### config.mk
export PLATFORM = ihp-sg13g2
export DESIGN_NAME = nibble_alu
export DESIGN_NICKNAME = d
export VERILOG_FILES = /design/src/rtl/alu_pkg.sv /design/src/rtl/nibble_alu.sv
export SDC_FILE = /design/constraint.sdc
export NUM_CORES = 1
export LEC_CHECK = 0
export BUFFER_PORTS_ARGS = -buffer_cell sg13g2_buf_2
export CORE_AREA = 35 35 98 101
export DETAILED_ROUTE_END_ITERATION = 16
export DIE_AREA = 0 0 133 136
export GPL_ROUTABILITY_DRIVEN = 0
export SETUP_SLACK_MARGIN = 0.4
export SLEW_MARGIN = 20
export SYNTH_ARGS = -nofsm -noshare
export SYNTH_HDL_FRONTEND = slang
export SYNTH_SLANG_ARGS = --single-unit
### constraint.sdc
create_clock -name clk -period 1.3 [get_ports clk]
set_input_delay 0.195 -clock clk [delete_from_list [all_inputs] [get_ports clk]]
set_output_delay 0.195 -clock clk [all_outputs]
set_load 0.01 [all_outputs]
### src/rtl/alu_pkg.sv
// Shared types for the nibble ALU slice: command codes and packed bus payloads.
package alu_pkg;

  localparam int unsigned NIBBLE_W = 4;

  typedef enum logic [2:0] {
    ADD   = 3'd0,
    RSHFT = 3'd1,
    LSHFT = 3'd2,
    AND   = 3'd3,
    OR    = 3'd4,
    XOR   = 3'd5
  } AluCmd;

  typedef struct packed {
    logic  carry_in;
    logic  b_inv;
    logic  carry_disable;
    AluCmd cmd;
  } AluCtrl;

  typedef struct packed {
    AluCtrl                ctrl;
    logic [NIBBLE_W-1:0]   d1;
    logic [NIBBLE_W-1:0]   d2;
  } AluArgs;

  typedef struct packed {
    logic [NIBBLE_W-1:0]   res;
    logic                  carry_out;
  } AluRet;

endpackage

### src/rtl/nibble_alu.sv
// Combinational 4-bit ALU slice with a clocked status-flag accumulator.
// Define NIBBLE_ALU_LOGIC_OPS_EN to enable the AND/OR/XOR commands.
module nibble_alu
  import alu_pkg::*;
#(
  parameter int unsigned NW = 4
) (
  input  logic   clk,
  input  logic   rst,
  input  AluArgs args,
  input  logic   flags_clr,
  input  logic   flags_we,
  output AluRet  ret,
  output logic   flag_c,
  output logic   flag_z,
  output logic   flag_n
);

  if (NW != NIBBLE_W) begin : g_bad_nw
    $error("nibble_alu: only NW=4 is supported");
  end

  logic                cin;
  logic [NIBBLE_W-1:0] b;
  logic [NIBBLE_W:0]   sum;
  logic [NIBBLE_W-1:0] res;
  logic                cout;

  // Result path stays purely combinational; the caller samples it in the same cycle.
  always_comb begin
    cin  = args.ctrl.carry_disable ? 1'b0 : args.ctrl.carry_in;
    b    = args.ctrl.b_inv ? ~args.d2 : args.d2;
    sum  = (NIBBLE_W+1)'(args.d1) + (NIBBLE_W+1)'(b) + (NIBBLE_W+1)'(cin);
    res  = '0;
    cout = 1'b0;
    case (args.ctrl.cmd)
      ADD: begin
        res  = sum[NIBBLE_W-1:0];
        cout = sum[NIBBLE_W];
      end
      RSHFT: begin
        res  = {cin, args.d2[NIBBLE_W-1:1]};
        cout = args.d2[0];
      end
      LSHFT: begin
        res  = {args.d2[NIBBLE_W-2:0], cin};
        cout = args.d2[NIBBLE_W-1];
      end
`ifdef NIBBLE_ALU_LOGIC_OPS_EN
      AND: res = args.d1 & b;
      OR:  res = args.d1 | b;
      XOR: res = args.d1 ^ b;
`endif
      default: ;
    endcase
    ret.res       = res;
    ret.carry_out = cout & ~args.ctrl.carry_disable;
  end

  // Flags accumulate across the nibbles of one multi-nibble operation.
  always_ff @(posedge clk or posedge rst) begin
    if (rst) begin
      flag_c <= 1'b0;
      flag_z <= 1'b1;
      flag_n <= 1'b0;
    end else if (flags_we) begin
      flag_c <= ret.carry_out;
      flag_n <= ret.res[NIBBLE_W-1];
      flag_z <= (ret.res == '0) & (flags_clr | flag_z);
    end else if (flags_clr) begin
      flag_z <= 1'b1;
    end
  end

endmodule

* Yosys cells after proc, flatten, opt, wreduce, memory -nomap -nowiden
Index checks and enable logic that the tools add are counted.
** Storage, ports and cells
- Word-level logic and storage cells :: 21
- ROM bits :: 0
- Input bits :: 18
- Register bits after elaboration :: 3
- Bits in latches :: 0
- Bits in writable memories :: 0
- Memories :: 0
** Cells by class
- Shift operators :: 0
- Multiply operators :: 0
- Bitwise logic cells :: 5
- Order comparisons :: 0
- Reduce and logical (&&, ||, !) cells :: 3
- Add/subtract/negate cells :: 2
- Multiplexer cells :: 6
- Divide/modulo/power cells :: 0
- Eq/ne operators :: 2
** Operators with widths (number)
- 4-bit one-hot mux with 3 select lines :: 1
- 4-bit by 4-bit adder with 5-bit output :: 1
- 5-bit by 1-bit adder with 5-bit output :: 1
- 4-bit logical NOT :: 1
- 4-bit two-way mux :: 1
- 4-bit inverter :: 1
- 3-bit by 1-bit equality test with 1-bit output, second input constant :: 1
- 3-bit by 2-bit equality test with 1-bit output, second input constant :: 1
- 3-bit logical NOT :: 1
- 1-bit two-way mux :: 3
- 1-bit one-hot mux with 3 select lines :: 1
- 1-bit bitwise AND :: 2
- 2-bit nonzero test :: 1
- 1-bit inverter :: 1
- 1-bit OR :: 1

* Logic depth before layout (Yosys ltp)
Gate-level depths: netlist of run 1.
- Word-level depth :: 8
- Depth in mapped cells :: 8
- Mapped depth without buffers :: 7

* Worst setup path before layout of run 1
OpenSTA, ideal clock, no wires.
- Path kind :: input-to-output
- Start point :: in args[12] (netlist name)
- End point :: out ret[3] (netlist name)
- Stages :: 8
- Setup slack :: -0.051 ns
- Buffers on the path :: 1
- Data required time :: 1.105 ns
- Data arrival time :: 1.156 ns
- Cells stage by stage :: buf_8 xnor2_1 a21oi_2 a21o_1 a221oi_1 mux2_1 o21ai_1 inv_1
** RTL lines
- start: declaration :: RTL line nibble_alu.sv:10 : input AluArgs args,
- end: declaration :: RTL line nibble_alu.sv:13 : output AluRet ret,

==> run summary, run 1 <==
relative slew slack: 91.9%
max-cap violation count: 0
Setup-failing EPs final: 4
vias per inst: 5.13
min-delay src: flags_we
worst skew pair latency: 130 ps
worst hold endpoint: flag_z
area grow syn2layout: 56.5%
final setup margin: -87.1 ps
Reg-to-Reg Start: flag_z
share of layout cells above drive strength 1: 28.3%
core area: 0.00380 mm2
outcome: finished, violations left
antenna violations before repair: 0
actual slew at the worst max-slew pin: 202 ps
dpl cell area: 0.00142 mm2
Die Span X: 133 um
root buf cell: buf_2
internal power: 0.000307 W
Fin Clk Skew: 0 ps
peak supply drop: 0.00102 V
WHS: 288 ps
nets: 171
H-tree levels: 1
Placed Instances: 138
number of global-route vias before repair: 801
Tot GR Track Use: 2.46%
Clock transition at path regs: 30 ps
IO buf count: 25
Hold Path Depth: 3
Core Util, Final: 44.1%
Setup crit start kind: input pin
CP max stage delay: 190 ps
sequential share of the synthesized area: 13.7%
PwrDens: 262 mW/mm2
final slew viol count: 0
P_sw: 0.000132 W
Yosys reg bits: 3
Clock power frac: 17.5%
Synth area leader: dfrbpq_1
DR vias: 780
DIE AREA: 0.0181 mm2
Switching Fraction: 30.0%
fillcell total: 261
ys flop type: dfrbpq_1
clock buffer count from CTS: 3
number of placed I/O pins: 26
maximum fanout along the worst path: 5
crit-path cells: buf_16 > nand3b_1 > buf_1 > nand2_2 > a22oi_1 > or3_1 > o21ai_1 > a21o_1 > buf_2
DR iter-0 viols: 50
GR Overflow Total: 0
min Tclk post-route: 1390 ps
Reg-to-Reg End: flag_z
CP Capture Type: output port
worst path arrival time: 1190 ps
fin crit share: 107%
Synth Instances: 92
CTS tree: built
worst hold path class: input pin to flop
first-pass GRT wire length: 4.95 mm
flop2flop setup slack: 620 ps
commonest non-fill, non-tap cell in the layout: buf_2
Mapped Nets: 110
RSZ-0062 raised after global routing: yes
tap cells: 0
Detailed Routing Iterations Pass 1: 7
WL per Instance: 22.1 um
Setup CP Type: input pin to output port
R2R depth: 5
violated checks: negative setup slack
warnings from Yosys: 1
Synth cell types: 27
FP Rows: 16
commonest cells after routing, fill and taps aside: buf_2 (31), buf_1 (27), inv_1 (9), nand2_1 (9)
Final Cell Area: 0.00168 mm2
Worst Path Required: 1110 ps
clock sinks: 3
Final Hold Viols: 0
Starting Density: 28.2%
Mapped Area: 0.00107 mm2
hpwl dp: 2.87 mm
final WL: 3.36 mm
largest net degree at the start of global routing: 9
CTS Hold Buffers Added: 0
leakage: 140 nW
Syn Area/Cell: 11.7 um2
DRC viols: 0
Antenna Violating Nets Remaining: 0
slowest stage cell, crit path: nand3b_1
Reg power frac: 32.1%
synth top area cells: dfrbpq_1 (14%), xnor2_1 (9.5%), mux2_1 (6.8%)
power share of the combinational group: 50.5%
Die Height: 136 um
Synth top area share: 13.7%
clk buf depth: 2
Fmax achieved: 0.721 GHz
max-fanout violation count: 0
fin cells: 152
Inserted Diodes: 0
==> how the worst max path moves through the flow <==
stage               startpoint      to
detailed placement    args[11]  ret[3]
finish                args[11]  ret[0]
floorplan             args[12]  ret[3]
CTS                   args[11]  ret[3]
global placement      args[11]  ret[3]
global route          args[11]  ret[3]
==> per-stage QoR <==
stage | TNS, ps | setup slack [ps] | power (W)
after floorplan | -31.6 | -31.6 | 0.000257
after global routing | -606 | -157 | 0.000469
after detailed placement | -369 | -114 | 0.000329
final | -201 | -87.1 | 0.000439
after CTS | -195 | -72.2 | 0.000438
after global placement | -202 | -68.3 | 0.000324
==> cell usage after synthesis (all sizes together) (4+ instances only) <==
cell type	n
inv	9
nor3	5
a21oi	6
mux2	4
nor2	7
xnor2	7
nand2	11
o21ai	5
a22oi	5
nand2b	5
==> state kept, by name, summed over array words and instances, names as in the netlist <==
register and cells:
flag_c 1, flag_n 1, flag_z 1
==> cell type report <==
cell class / count / area (um2) / area share [%]
repair buffers: 59 / 610 / 36.3
multi-input cells: 77 / 838 / 49.9
inverters: 9 / 50.8 / 3.03
clock inverters: 1 / 5.44 / 0.324
flip-flops and latches: 3 / 147 / 8.76
clock buffers: 3 / 27.2 / 1.62
==> logic make-up (layout without fill, tap and decap cells) <==
| logic type | after synthesis | in the layout | share of synthesized area, % |
|---|---|---|---|
| AND/OR/NAND/NOR | 44 | 44 | 36.7 |
| AO/OA/AOI/OAI | 20 | 20 | 20.3 |
| buffers and inverters | 12 | 72 | 10.3 |
| XOR/XNOR | 9 | 9 | 12.2 |
| multiplexers | 4 | 4 | 6.77 |
| flip-flops | 3 | 3 | 13.7 |
==> power by group through the flow <==
stage | logic [W] | clock network, W | registers (W)
2_1_floorplan | 0.000114 | 0 | 0.000142
3_3_place_gp | 0.000182 | 0 | 0.000142
3_5_place_dp | 0.000187 | 0 | 0.000142
4_1_cts | 0.000219 | 0.0000782 | 0.000141
5_1_grt | 0.000242 | 0.0000862 | 0.000141
6_report | 0.000222 | 0.0000766 | 0.000141
==> layer usage <==
| metal | vias up | global-route usage, % | wire length, um |
|---|---|---|---|
| Metal1 | 438 | - | - |
| Metal2 | 326 | 6.11 | 1810 |
| Metal3 | 16 | 3.99 | 1490 |
| Metal4 | 0 | 0 | 58 |
| Metal5 | - | 0 | 0 |
==> worst max-delay path: cells and delay by family <==
kind	cells	cell delay, ps
and+or+nand+nor	3	390
AOI/OAI and AO/OA	3	320
buffers and inverters	3	280
==> repair_timing <==
action,CTS,global route
resized for setup,15,0
endpoints found under the setup margin,8,8
pin swaps,13,7
setup buffers,7,3
(Power assumes the default switching activity.)
==> run 2, diff against run 1 <==
- PLACE_DENSITY: default -> 0.5
==> run 2 against run 1 <==
Net effect:
- sequential power about the same
- sequential share of layout area rose by 0.12 points
- critical path type unchanged
- wire length is 1.2% lower
- highest routed layer unchanged
- combinational power is essentially flat
- largest cell class unchanged
- the flow still finishes with violations (negative setup slack)
==> run summary, run 2 (synthesized netlist as in run 1, its figures left out) <==
Detailed Routing Iterations Pass 1: 4 (was 7)
Starting Density: 28.2% (unchanged)
DIE AREA: 0.0181 mm2 (unchanged)
R2R depth: 5 (unchanged)
commonest cells after routing, fill and taps aside: buf_2 (30), buf_1 (25), inv_1 (10) (was buf_2 (31), buf_1 (27), inv_1 (9), nand2_1 (9))
number of global-route vias before repair: 813 (was 801)
relative slew slack: 91.8% (was 91.9%)
root buf cell: buf_2 (unchanged)
wire length on Metal3: 1.54 mm (was 1.49 mm)
final setup margin: -85.1 ps (was -87.1 ps)
violated checks: negative setup slack (unchanged)
Clock power frac: 17.1% (was 17.5%)
Worst Path Required: 1110 ps (about the same)
max-fanout violation count: 0 (unchanged)
Placed Instances: 136 (was 138)
WL per Instance: 22.1 um (about the same)
PwrDens: 264 mW/mm2 (was 262 mW/mm2)
clk buf depth: 2 (unchanged)
leakage: 143 nW (was 140 nW)
nets: 169 (was 171)
largest net degree at the start of global routing: 9 (unchanged)
Fin Clk Skew: 0 ps (unchanged)
outcome: finished, violations left (unchanged)
Setup CP Type: input pin to output port (unchanged)
core area: 0.00380 mm2 (unchanged)
Final TNS setup: -249 ps (was -201 ps)
fin cells: 150 (was 152)
pre-CTS setup slack: -102 ps (was -114 ps)
hpwl dp: 2.81 mm (was 2.87 mm)
Final Cell Area: 0.00166 mm2 (was 0.00168 mm2)
CTS Hold Buffers Added: 0 (unchanged)
internal power: 0.000308 W (was 0.000307 W)
final WL: 3.32 mm (was 3.36 mm)
DR vias: 778 (was 780)
Die Height: 136 um (unchanged)
worst skew pair latency: 130 ps (about the same)
worst path arrival time: 1190 ps (about the same)
DR WL Metal4: 104 um (was 58 um)
max-cap violation count: 0 (unchanged)
actual slew at the worst max-slew pin: 206 ps (was 202 ps)
Inserted Diodes: 0 (unchanged)
clock sinks: 3 (unchanged)
Hold Path Depth: 3 (unchanged)
power share of the combinational group: 50.7% (was 50.5%)
min Tclk post-route: 1390 ps (about the same)
antenna violations before repair: 0 (unchanged)
Fmax achieved: 0.722 GHz (was 0.721 GHz)
DRC viols: 0 (unchanged)
FP Rows: 16 (unchanged)
Setup-failing EPs final: 4 (unchanged)
DR iter-0 viols: 19 (was 50)
Die Span X: 133 um (unchanged)
first-pass GRT wire length: 4.94 mm (was 4.95 mm)
Largest regs: flag_c (1), flag_n (1), flag_z (1) (unchanged)
Antenna Violating Nets Remaining: 0 (unchanged)
Reg power frac: 32.2% (was 32.1%)
fin crit share: 107% (about the same)
share of layout cells above drive strength 1: 29.3% (was 28.3%)
Tot GR Track Use: 2.45% (was 2.46%)
IO buf count: 25 (unchanged)
CTS tree: built (unchanged)
Switching Fraction: 29.7% (was 30.0%)
Clock transition at path regs: 30 ps (about the same)
vias per inst: 5.19 (was 5.13)
RSZ-0062 raised after global routing: yes (unchanged)
final slew viol count: 0 (unchanged)
Metal2 wire length: 1.68 mm (was 1.81 mm)
number of placed I/O pins: 26 (unchanged)
GR Overflow Total: 0 (unchanged)
P_sw: 0.000130 W (was 0.000132 W)
dpl cell area: 0.00141 mm2 (was 0.00142 mm2)
Final Hold Viols: 0 (unchanged)
clock buffer count from CTS: 3 (unchanged)
maximum fanout along the worst path: 5 (unchanged)
commonest non-fill, non-tap cell in the layout: buf_2 (unchanged)
peak supply drop: 0.000832 V (was 0.00102 V)
H-tree levels: 1 (unchanged)
CP Capture Type: output port (unchanged)
tap cells: 0 (unchanged)
area grow syn2layout: 54.5% (was 56.5%)
Setup crit start kind: input pin (unchanged)
worst hold path class: input pin to flop (unchanged)
run 2: cell types whose count changed in the layout (fill, tap and decap cells not counted):
cell,change
nor4_1,+1
buf_8,+2
nor4_2,-1
inv_1,+1
nand2_1,-2
a21oi_2,+1
buf_2,-1
inv_2,-1
nand2_2,+2
buf_16,-1
a21oi_1,-1
buf_1,-2
run 2: path summary, 6_finish.rpt:
| kind | startpoint | endpoint | slack [ps] |
|---|---|---|---|
| max in group asynchronous | rst | flag_n | 970 |
| worst max register to register | flag_z | flag_z | 620 |
| worst min register to register | flag_c | flag_c | 320 |
| worst min-delay path | flags_we | flag_z | 270 |
| worst max-delay path | args[11] | ret[3] | -90 |
| min in group asynchronous | rst | flag_z | 310 |
run 2: critical path: stages:
cell	delay, ps
buf_16	60
nand3b_1	210
nand3_1	90
a21oi_2	70
a221oi_1	110
mux2_1	200
o21ai_1	120
inv_1	50
buf_2	90
run 2: what timing repair did:
action / CTS / global route
setup endpoints to repair: 8 / 8
gates resized for setup: 12 / 3
pin swaps: 7 / 5
setup buffers: 5 / 5
run 2: metal layers:
metal | part of all wire (%) | GRT usage, % | vias to the layer above
Metal1 | - | - | 432
Metal2 | 51 | 5.65 | 325
Metal3 | 46 | 4.30 | 21
Metal4 | 3.1 | 0 | 0
Metal5 | 0 | 0 | -
run 2: power groups by stage:
stage	Combinational, W	Clock [W]	Sequential, W
6_report	0.000222	0.0000748	0.000141
5_1_grt	0.000243	0.0000849	0.000141
4_1_cts	0.000211	0.0000766	0.000141
3_5_place_dp	0.000185	0	0.000142
3_3_place_gp	0.000182	0	0.000142
2_1_floorplan	0.000114	0	0.000142
run 2: area by class of cell:
class,instances,area (um2)
clock inverters,1,5.44
inverters,9,49.0
fillers,255,2150
multi-input cells,77,840
clock buffers,3,27.2
repair buffers,57,588
flip-flops and latches,3,147
run 2: stage by stage:
step | hold WS (ps) | util [%] | power [W]
6_report | 271 | 43.6 | 0.000437
5_1_grt | 274 | 43.6 | 0.000469
4_1_cts | 272 | 41.9 | 0.000428
3_5_place_dp | 311 | 37.0 | 0.000327
3_3_place_gp | 308 | 37.0 | 0.000324
2_1_floorplan | 312 | - | 0.000257
==> run 3, diff against run 2 <==
- PLACE_DENSITY: 0.5 -> 0.53
==> run 3 against run 2 <==
Net effect:
- the run still ends with negative setup slack unresolved
- power down 1.0%
- flip-flop and latch count unchanged
- fmax down 1.1%
- worst hold slack about the same
- final cell count up 0.67%
- global-route usage about the same
- sequential share of layout area about the same
- die area unchanged
- core utilization down 0.14 points
- count of clock-buffer cells in the layout unchanged
- wire length down 0.99%
- clock skew unchanged
==> run summary, run 3 (synthesized netlist as in run 1, its figures left out) <==
outcome: finished, violations left (unchanged)
violated checks: negative setup slack (unchanged)
GR Overflow Total: 0 (unchanged)
min Tclk post-route: 1400 ps (was 1390 ps)
H-tree levels: 1 (unchanged)
clk buf depth: 2 (unchanged)
tap cells: 0 (unchanged)
Fmax achieved: 0.714 GHz (was 0.722 GHz)
max-fanout violation count: 0 (unchanged)
commonest cells after routing, fill and taps aside: buf_2 (30), buf_1 (28), inv_1 (10) (was buf_2 (30), buf_1 (25), inv_1 (10))
Reg power frac: 32.4% (was 32.2%)
worst skew pair latency: 140 ps (was 130 ps)
leakage: 140 nW (was 143 nW)
power share of the combinational group: 49.5% (was 50.7%)
Switching Fraction: 30.2% (was 29.7%)
IO buf count: 25 (unchanged)
Fin Clk Skew: 0 ps (unchanged)
min-delay src: flags_we (unchanged)
CTS Hold Buffers Added: 0 (unchanged)
Reg-to-Reg End: flag_z (unchanged)
number of placed I/O pins: 26 (unchanged)
worst path arrival time: 1210 ps (was 1190 ps)
flop2flop setup slack: 660 ps (was 620 ps)
Detailed Routing Iterations Pass 1: 4 (unchanged)
hpwl dp: 2.81 mm (about the same)
P_sw: 0.000131 W (was 0.000130 W)
Metal2 usage: 5.83% (was 5.65%)
Clock power frac: 18.1% (was 17.1%)
pre-CTS setup slack: -121 ps (was -102 ps)
largest net degree at the start of global routing: 9 (unchanged)
Setup-failing EPs final: 4 (unchanged)
nets: 170 (was 169)
CP Capture Type: output port (unchanged)
worst hold endpoint: flag_z (unchanged)
DIE AREA: 0.0181 mm2 (unchanged)
final WL: 3.29 mm (was 3.32 mm)
Core Util, Final: 43.4% (was 43.6%)
relative slew slack: 92.1% (was 91.8%)
Worst Path Required: 1110 ps (about the same)
Hold Path Depth: 3 (unchanged)
root buf cell: buf_2 (unchanged)
Largest regs: flag_c (1), flag_n (1), flag_z (1) (unchanged)
Setup crit start kind: input pin (unchanged)
vias per inst: 5.13 (was 5.19)
antenna violations before repair: 0 (unchanged)
R2R depth: 5 (unchanged)
Final Hold Viols: 0 (unchanged)
DRC viols: 0 (unchanged)
peak supply drop: 0.00199 V (was 0.000832 V)
Final TNS setup: -330 ps (was -249 ps)
fillcell total: 269 (was 255)
number of global-route vias before repair: 809 (was 813)
maximum fanout along the worst path: 5 (unchanged)
GRT busiest layer: Metal2 (unchanged)
Setup CP Type: input pin to output port (unchanged)
area grow syn2layout: 54.0% (was 54.5%)
clock sinks: 3 (unchanged)
worst hold path class: input pin to flop (unchanged)
Die Span X: 133 um (unchanged)
internal power: 0.000302 W (was 0.000308 W)
Critical Path Source: args[11] (unchanged)
commonest non-fill, non-tap cell in the layout: buf_2 (unchanged)
Clock transition at path regs: 30 ps (about the same)
max-cap violation count: 0 (unchanged)
Antenna Violating Nets Remaining: 0 (unchanged)
DR iter-0 viols: 15 (was 19)
Die Height: 136 um (unchanged)
final slew viol count: 0 (unchanged)
Reg-to-Reg Start: flag_z (unchanged)
clock buffer count from CTS: 3 (unchanged)
FP Rows: 16 (unchanged)
actual slew at the worst max-slew pin: 199 ps (was 206 ps)
PwrDens: 262 mW/mm2 (was 264 mW/mm2)
fin crit share: 108% (was 107%)
final setup margin: -100 ps (was -85.1 ps)
Tot GR Track Use: 2.44% (was 2.45%)
Inserted Diodes: 0 (unchanged)
DR vias: 775 (was 778)
GR Util Metal3: 4.12% (was 4.30%)
first-pass GRT wire length: 4.90 mm (was 4.94 mm)
WL per Instance: 21.8 um (was 22.1 um)
share of layout cells above drive strength 1: 26.5% (was 29.3%)
CTS tree: built (unchanged)
Starting Density: 28.2% (unchanged)
Metal4 Resource Use GR: 0% (unchanged)
core area: 0.00380 mm2 (unchanged)
RSZ-0062 raised after global routing: yes (unchanged)
## run 3: changes by cell type in the layout (fill, tap and decap cells not counted)
cell	previous run	this run
buf_16	2	3
nor4_2	0	1
a21oi_1	2	3
nor4_1	2	1
nand2_1	7	9
buf_1	25	28
buf_8	3	0
nand2_2	4	2
a21oi_2	4	3
## run 3: power groups by stage
stage	sequential, W	clock [W]	combinational, W
finish	0.000140	0.0000783	0.000214
CTS	0.000140	0.0000796	0.000213
global placement	0.000142	0	0.000185
floorplan	0.000142	0	0.000114
global route	0.000141	0.0000863	0.000234
detailed placement	0.000142	0	0.000187
## run 3: repair_timing
action,4_1_cts,5_1_grt
pin swaps,13,9
setup endpoints to repair,8,8
resized for setup,11,1
setup buffers,6,2
## run 3: how the worst max path moves through the flow
stage	slack [ps]	endpoint
2_1_floorplan	-30	ret[3]
3_3_place_gp	-120	ret[3]
3_5_place_dp	-120	ret[0]
4_1_cts	-100	ret[3]
5_1_grt	-190	ret[0]
6_report	-100	ret[0]
## run 3: routing by layer
layer,up-vias,routed length (um)
Metal1,434,-
Metal2,334,1790
Metal3,7,1490
Metal4,0,13
Metal5,-,0
## run 3: layout make-up
class	count	area (um2)	area share, %
Multi-Input combinational cell	77	838	50.8
Timing Repair Buffer	58	584	35.4
Sequential cell	3	147	8.90
Inverter	9	49.0	2.97
Clock buffer	3	27.2	1.65
Clock inverter	1	5.44	0.330
## run 3: worst max-delay path, stage by stage
cell and delay (ps):
buf_16 60, nand3b_1 200, buf_1 120, nand2_2 40, a22oi_1 60, or3_1 180
o21ai_1 120, a21o_1 140, buf_2 90
## run 3: through the flow
stage	instances	instance area, um2	hold slack, ps	total power, W
6_report	151	1650	272	0.000433
4_1_cts	149	1630	271	0.000433
3_5_place_dp	139	1430	308	0.000328
3_3_place_gp	139	1430	308	0.000326
2_1_floorplan	92	1100	312	0.000257
5_1_grt	151	1650	272	0.000462
